`config.mk`:
```
export PLATFORM = asap7
export DESIGN_NAME = up_down_counter_4bit
export DESIGN_NICKNAME = d
export VERILOG_FILES = /design/src/rtl/up_down_counter_pkg.sv /design/src/rtl/udc_next_count.sv /design/src/rtl/up_down_counter_4bit.sv
export SDC_FILE = /design/constraint.sdc
export NUM_CORES = 1
export LEC_CHECK = 0
export BUFFER_PORTS_ARGS = -buffer_cell BUFx2_ASAP7_75t_R
export CAP_MARGIN = 20
export CORE_AREA = 1 1 5.1 5.3
export CORNER = TC
export DETAILED_ROUTE_END_ITERATION = 6
export DIE_AREA = 0 0 6.1 6.3
export GPL_TIMING_DRIVEN = 0
export SYNTH_ARGS = -nofsm -noshare
export SYNTH_HDL_FRONTEND = slang
export SYNTH_SLANG_ARGS = --single-unit
```
`constraint.sdc`:
```
# times in ps, capacitances in fF
create_clock -name clk -period 280 [get_ports clk]
set_input_delay 14 -clock clk [delete_from_list [all_inputs] [get_ports clk]]
set_output_delay 14 -clock clk [all_outputs]
set_load 2 [all_outputs]
```
`src/rtl/up_down_counter_pkg.sv`:
```
// Shared types and defaults for the up/down counter.
// Optional build macro used by this block: UP_DOWN_COUNTER_SATURATE_EN.
package up_down_counter_pkg;

  localparam int UDC_DEFAULT_WIDTH = 4;

  typedef enum logic [1:0] {
    DIR_HOLD = 2'd0,
    DIR_UP   = 2'd1,
    DIR_DOWN = 2'd2
  } count_dir_t;

endpackage

```
`src/rtl/udc_next_count.sv`:
```
// Combinational next-count logic for the up/down counter.
// Wraps modulo 2^WIDTH by default; saturates when UP_DOWN_COUNTER_SATURATE_EN is defined.
module udc_next_count
  import up_down_counter_pkg::*;
#(
  parameter int WIDTH = UDC_DEFAULT_WIDTH
) (
  input  logic [WIDTH-1:0] count,
  input  count_dir_t       dir,
  output logic [WIDTH-1:0] next_count
);

  localparam logic [WIDTH-1:0] COUNT_MAX = {WIDTH{1'b1}};
  localparam logic [WIDTH-1:0] COUNT_MIN = '0;
  localparam logic [WIDTH-1:0] ONE       = WIDTH'(1);

  always_comb begin
    next_count = count;
    case (dir)
      DIR_UP: begin
`ifdef UP_DOWN_COUNTER_SATURATE_EN
        next_count = (count == COUNT_MAX) ? COUNT_MAX : count + ONE;
`else
        next_count = count + ONE;
`endif
      end
      DIR_DOWN: begin
`ifdef UP_DOWN_COUNTER_SATURATE_EN
        next_count = (count == COUNT_MIN) ? COUNT_MIN : count - ONE;
`else
        next_count = count - ONE;
`endif
      end
      default: next_count = count;
    endcase
  end

endmodule

```
`src/rtl/up_down_counter_4bit.sv`:
```
// Synchronous up/down counter with synchronous clear and terminal-count flags.
// Define UP_DOWN_COUNTER_SATURATE_EN to saturate at the bounds instead of wrapping.
module up_down_counter_4bit
  import up_down_counter_pkg::*;
#(
  parameter int WIDTH = UDC_DEFAULT_WIDTH
) (
  input  logic             clk,
  input  logic             clear,
  input  logic             Up,
  input  logic             Down,
  output logic [WIDTH-1:0] Out,
  output logic             at_max,
  output logic             at_min
);

  count_dir_t       dir;
  logic [WIDTH-1:0] next_count;

  // Both requests together cancel out and hold the count.
  always_comb begin
    dir = DIR_HOLD;
    if (Up && !Down) begin
      dir = DIR_UP;
    end else if (Down && !Up) begin
      dir = DIR_DOWN;
    end
  end

  udc_next_count #(
    .WIDTH(WIDTH)
  ) u_next (
    .count      (Out),
    .dir        (dir),
    .next_count (next_count)
  );

  always_ff @(posedge clk) begin
    if (clear) begin
      Out <= '0;
    end else begin
      Out <= next_count;
    end
  end

  assign at_max = (Out == {WIDTH{1'b1}});
  assign at_min = (Out == '0);

endmodule

```
==> qor.csv <==
metric,value,unit
grt_pass1_vias,320,
cap_violations,0,
final_util,35.3,%
overflow,0,
slew_violations,0,
rsz0062_at_grt,no,
r2r-end,Out[2]$_SDFFE_PP0P_,
dieArea,38.4,um2
synth_compound_area_share,11.4,%
timing.rr.start,Out[1]$_SDFFE_PP0P_,
layout.cells.most_common,BUFx2,
worstPathArrival,235,ps
vias,317,
fillers,95,
wl_per_cell,0.922,um
switching_share,32.6,%
postRouteAntennaNets,0,
largest_reg_flops,4,
final_cells,77,
syn_nets,39,
worstPathRequired,300,ps
end_kind,register,
post_drt_via_cell_ratio,4.12,
internal_power,0.0436,mW
cts_resized,0,
n_antenna_cell,0,
ys_warn_count,1,
clkPwrFrac,26.3,%
initial_core_util,24.2,%
top_register,Out,
start_kind,register,
die_y,6.30,um
syn_area_per_cell,0.117,um2
die_w,6.10,um
hp-start,clear,
multi_input_area,2.23,um2
worst_ir_drop_vdd,2.01,mV
m2Wirelength,25,um
final-seq-area,1.17,um2
total_leakage_power,4.38,nW
drtIter0Drc,8,
netlist-cell-type-count,19,
slew_headroom,78.2,%
hold_depth,3,
clock_path_buffers,2,
powerDensity,11200,mW/mm2
status,"complete, no violations",
ys_ff_latch,4,
dp.final_hpwl,57.9,um
holdWs,6.32,ps
drive_above_1_share,55.3,%
holdPathEnd,Out[2]$_SDFFE_PP0P_,
setup_tns,0,ps
grt_pass1_wl,116,um
routabilityCongestion,0.491,
setup.worst_path.class,reg -> reg,
netlist_instances,34,
r2r_slack,66,ps
netlist_area,3.97,um2
max_freq,4670,MHz
synth-seq-area-share,29.4,%
dr_wl_m4,14,um
htreeDepth,1,
reg2regPathDepth,6,
setup_viol,0,
cts_sinks,4,
synth_comb_area_leader,simple AND/OR/NAND/NOR gates,
cts-buffers-inserted,3,
clkTransAtPathRegs,9,ps
core-area,16.4,um2
synthXorXnorAreaFrac,8.09,%
cp_max_fo,5,
dp.cells,73,
drtPass1Iterations,3,
portBuffers,9,
skew,0.941,ps
power_frac_seq,38.0,%
drcViolationCount,0,
m3_wirelength,27,um
fin_nets,54,
synth_adder_area_share,5.15,%
worstMarginPinSlew,69.9,ps
ios,10,
synthSimpleGateAreaFrac,31.6,%
grt_use_total,2.63,%
finalHoldViolCount,0,
fp-row-count,15,
min_period_over_period,76.5,%
most-common-layout-cells,"BUFx2, INVx1, DFFHQNx1",
routed_wl,71,um
hp-class,in -> reg,
cts_tree,built,
p_comb_share,35.7,%
switchingPower,0.0211,mW
root_buffer,BUFx2,
worstSkewPairLatency,34,ps
fin_crit,214,ps
design_power_total,0.0648,mW
grt_max_degree,7,
area_growth,45.9,%
reg_top3,Out x4,
[repair_timing]
action                                  in CTS  in global routing
hold buffers                                 1                  0
endpoints found under the setup margin       0                  0
setup buffers                                0                  0
hold endpoints to repair                     1                  0
[critical path, cell delays in order, from the launching register on]
cell and delay (ps):
DFFHQNx1 69, INVx2 20, FAx1 32, INVx1 14
AND3x1 21, OR3x1 32, AOI21x1 12
[worst max path at each step]
stage                   startpoint             endpoint  cells past startpoint
2_1_floorplan  Out[1]$_SDFFE_PP0P_  Out[2]$_SDFFE_PP0P_                      6
6_report       Out[1]$_SDFFE_PP0P_  Out[2]$_SDFFE_PP0P_                      6
4_1_cts        Out[1]$_SDFFE_PP0P_  Out[2]$_SDFFE_PP0P_                      6
3_3_place_gp   Out[1]$_SDFFE_PP0P_  Out[2]$_SDFFE_PP0P_                      6
5_1_grt        Out[1]$_SDFFE_PP0P_  Out[2]$_SDFFE_PP0P_                      6
3_5_place_dp   Out[1]$_SDFFE_PP0P_  Out[2]$_SDFFE_PP0P_                      6
[per-layer routing]
metal / GRT usage (%) / share of wire [%] / vias to the layer above
M1: - / - / 136
M2: 4.39 / 35 / 156
M3: 3.74 / 38 / 19
M4: 2.87 / 20 / 6
M5: 2.50 / 5.6 / 0
M6: 0 / 0 / 0
M7: 0 / 0 / -
[power groups by stage]
stage	Sequential, mW	Clock [mW]	Combinational (mW)
after global routing	0.0247	0.0187	0.0243
after global placement	0.0249	0	0.0229
after detailed placement	0.0249	0	0.0230
after floorplan	0.0243	0	0.0171
final	0.0246	0.0170	0.0231
after CTS	0.0246	0.0173	0.0233
[through the flow]
stage          area (um2)  setup slack [ps]
4_1_cts              5.79              66.1
3_3_place_gp         5.50              63.8
5_1_grt              5.79              59.3
3_5_place_dp         5.50              62.3
6_report             5.79              65.7
2_1_floorplan        3.97              68.0
[logic make-up after synthesis]
group	count (synthesis)
AND/OR/NAND/NOR	13
adder cells (fa/ha/maj)	1
buffers and inverters	10
AO/OA/AOI/OAI	4
XOR/XNOR	2
flip-flops	4
[synth_stat cells, drive strengths merged]
cell,instances,area [um2]
AO21,1,0.102
NAND2,2,0.175
XNOR2,2,0.321
AND4,2,0.219
AOI21,1,0.117
INV,10,0.569
AND3,2,0.175
OR5,2,0.233
OAI21,1,0.117
OR4,1,0.102
FA,1,0.204
AND2,3,0.262
DFFHQN,4,1.17
OA211,1,0.117
OR3,1,0.0875
[cell type report]
class	count	share of cell area, %
Tap cell	30	15.1
Clock buffer	3	3.78
Timing Repair Buffer	10	12.6
Multi-Input combinational cell	20	38.5
Sequential cell	4	20.2
Inverter	10	9.82
Power figures use the tool's default switching activity.
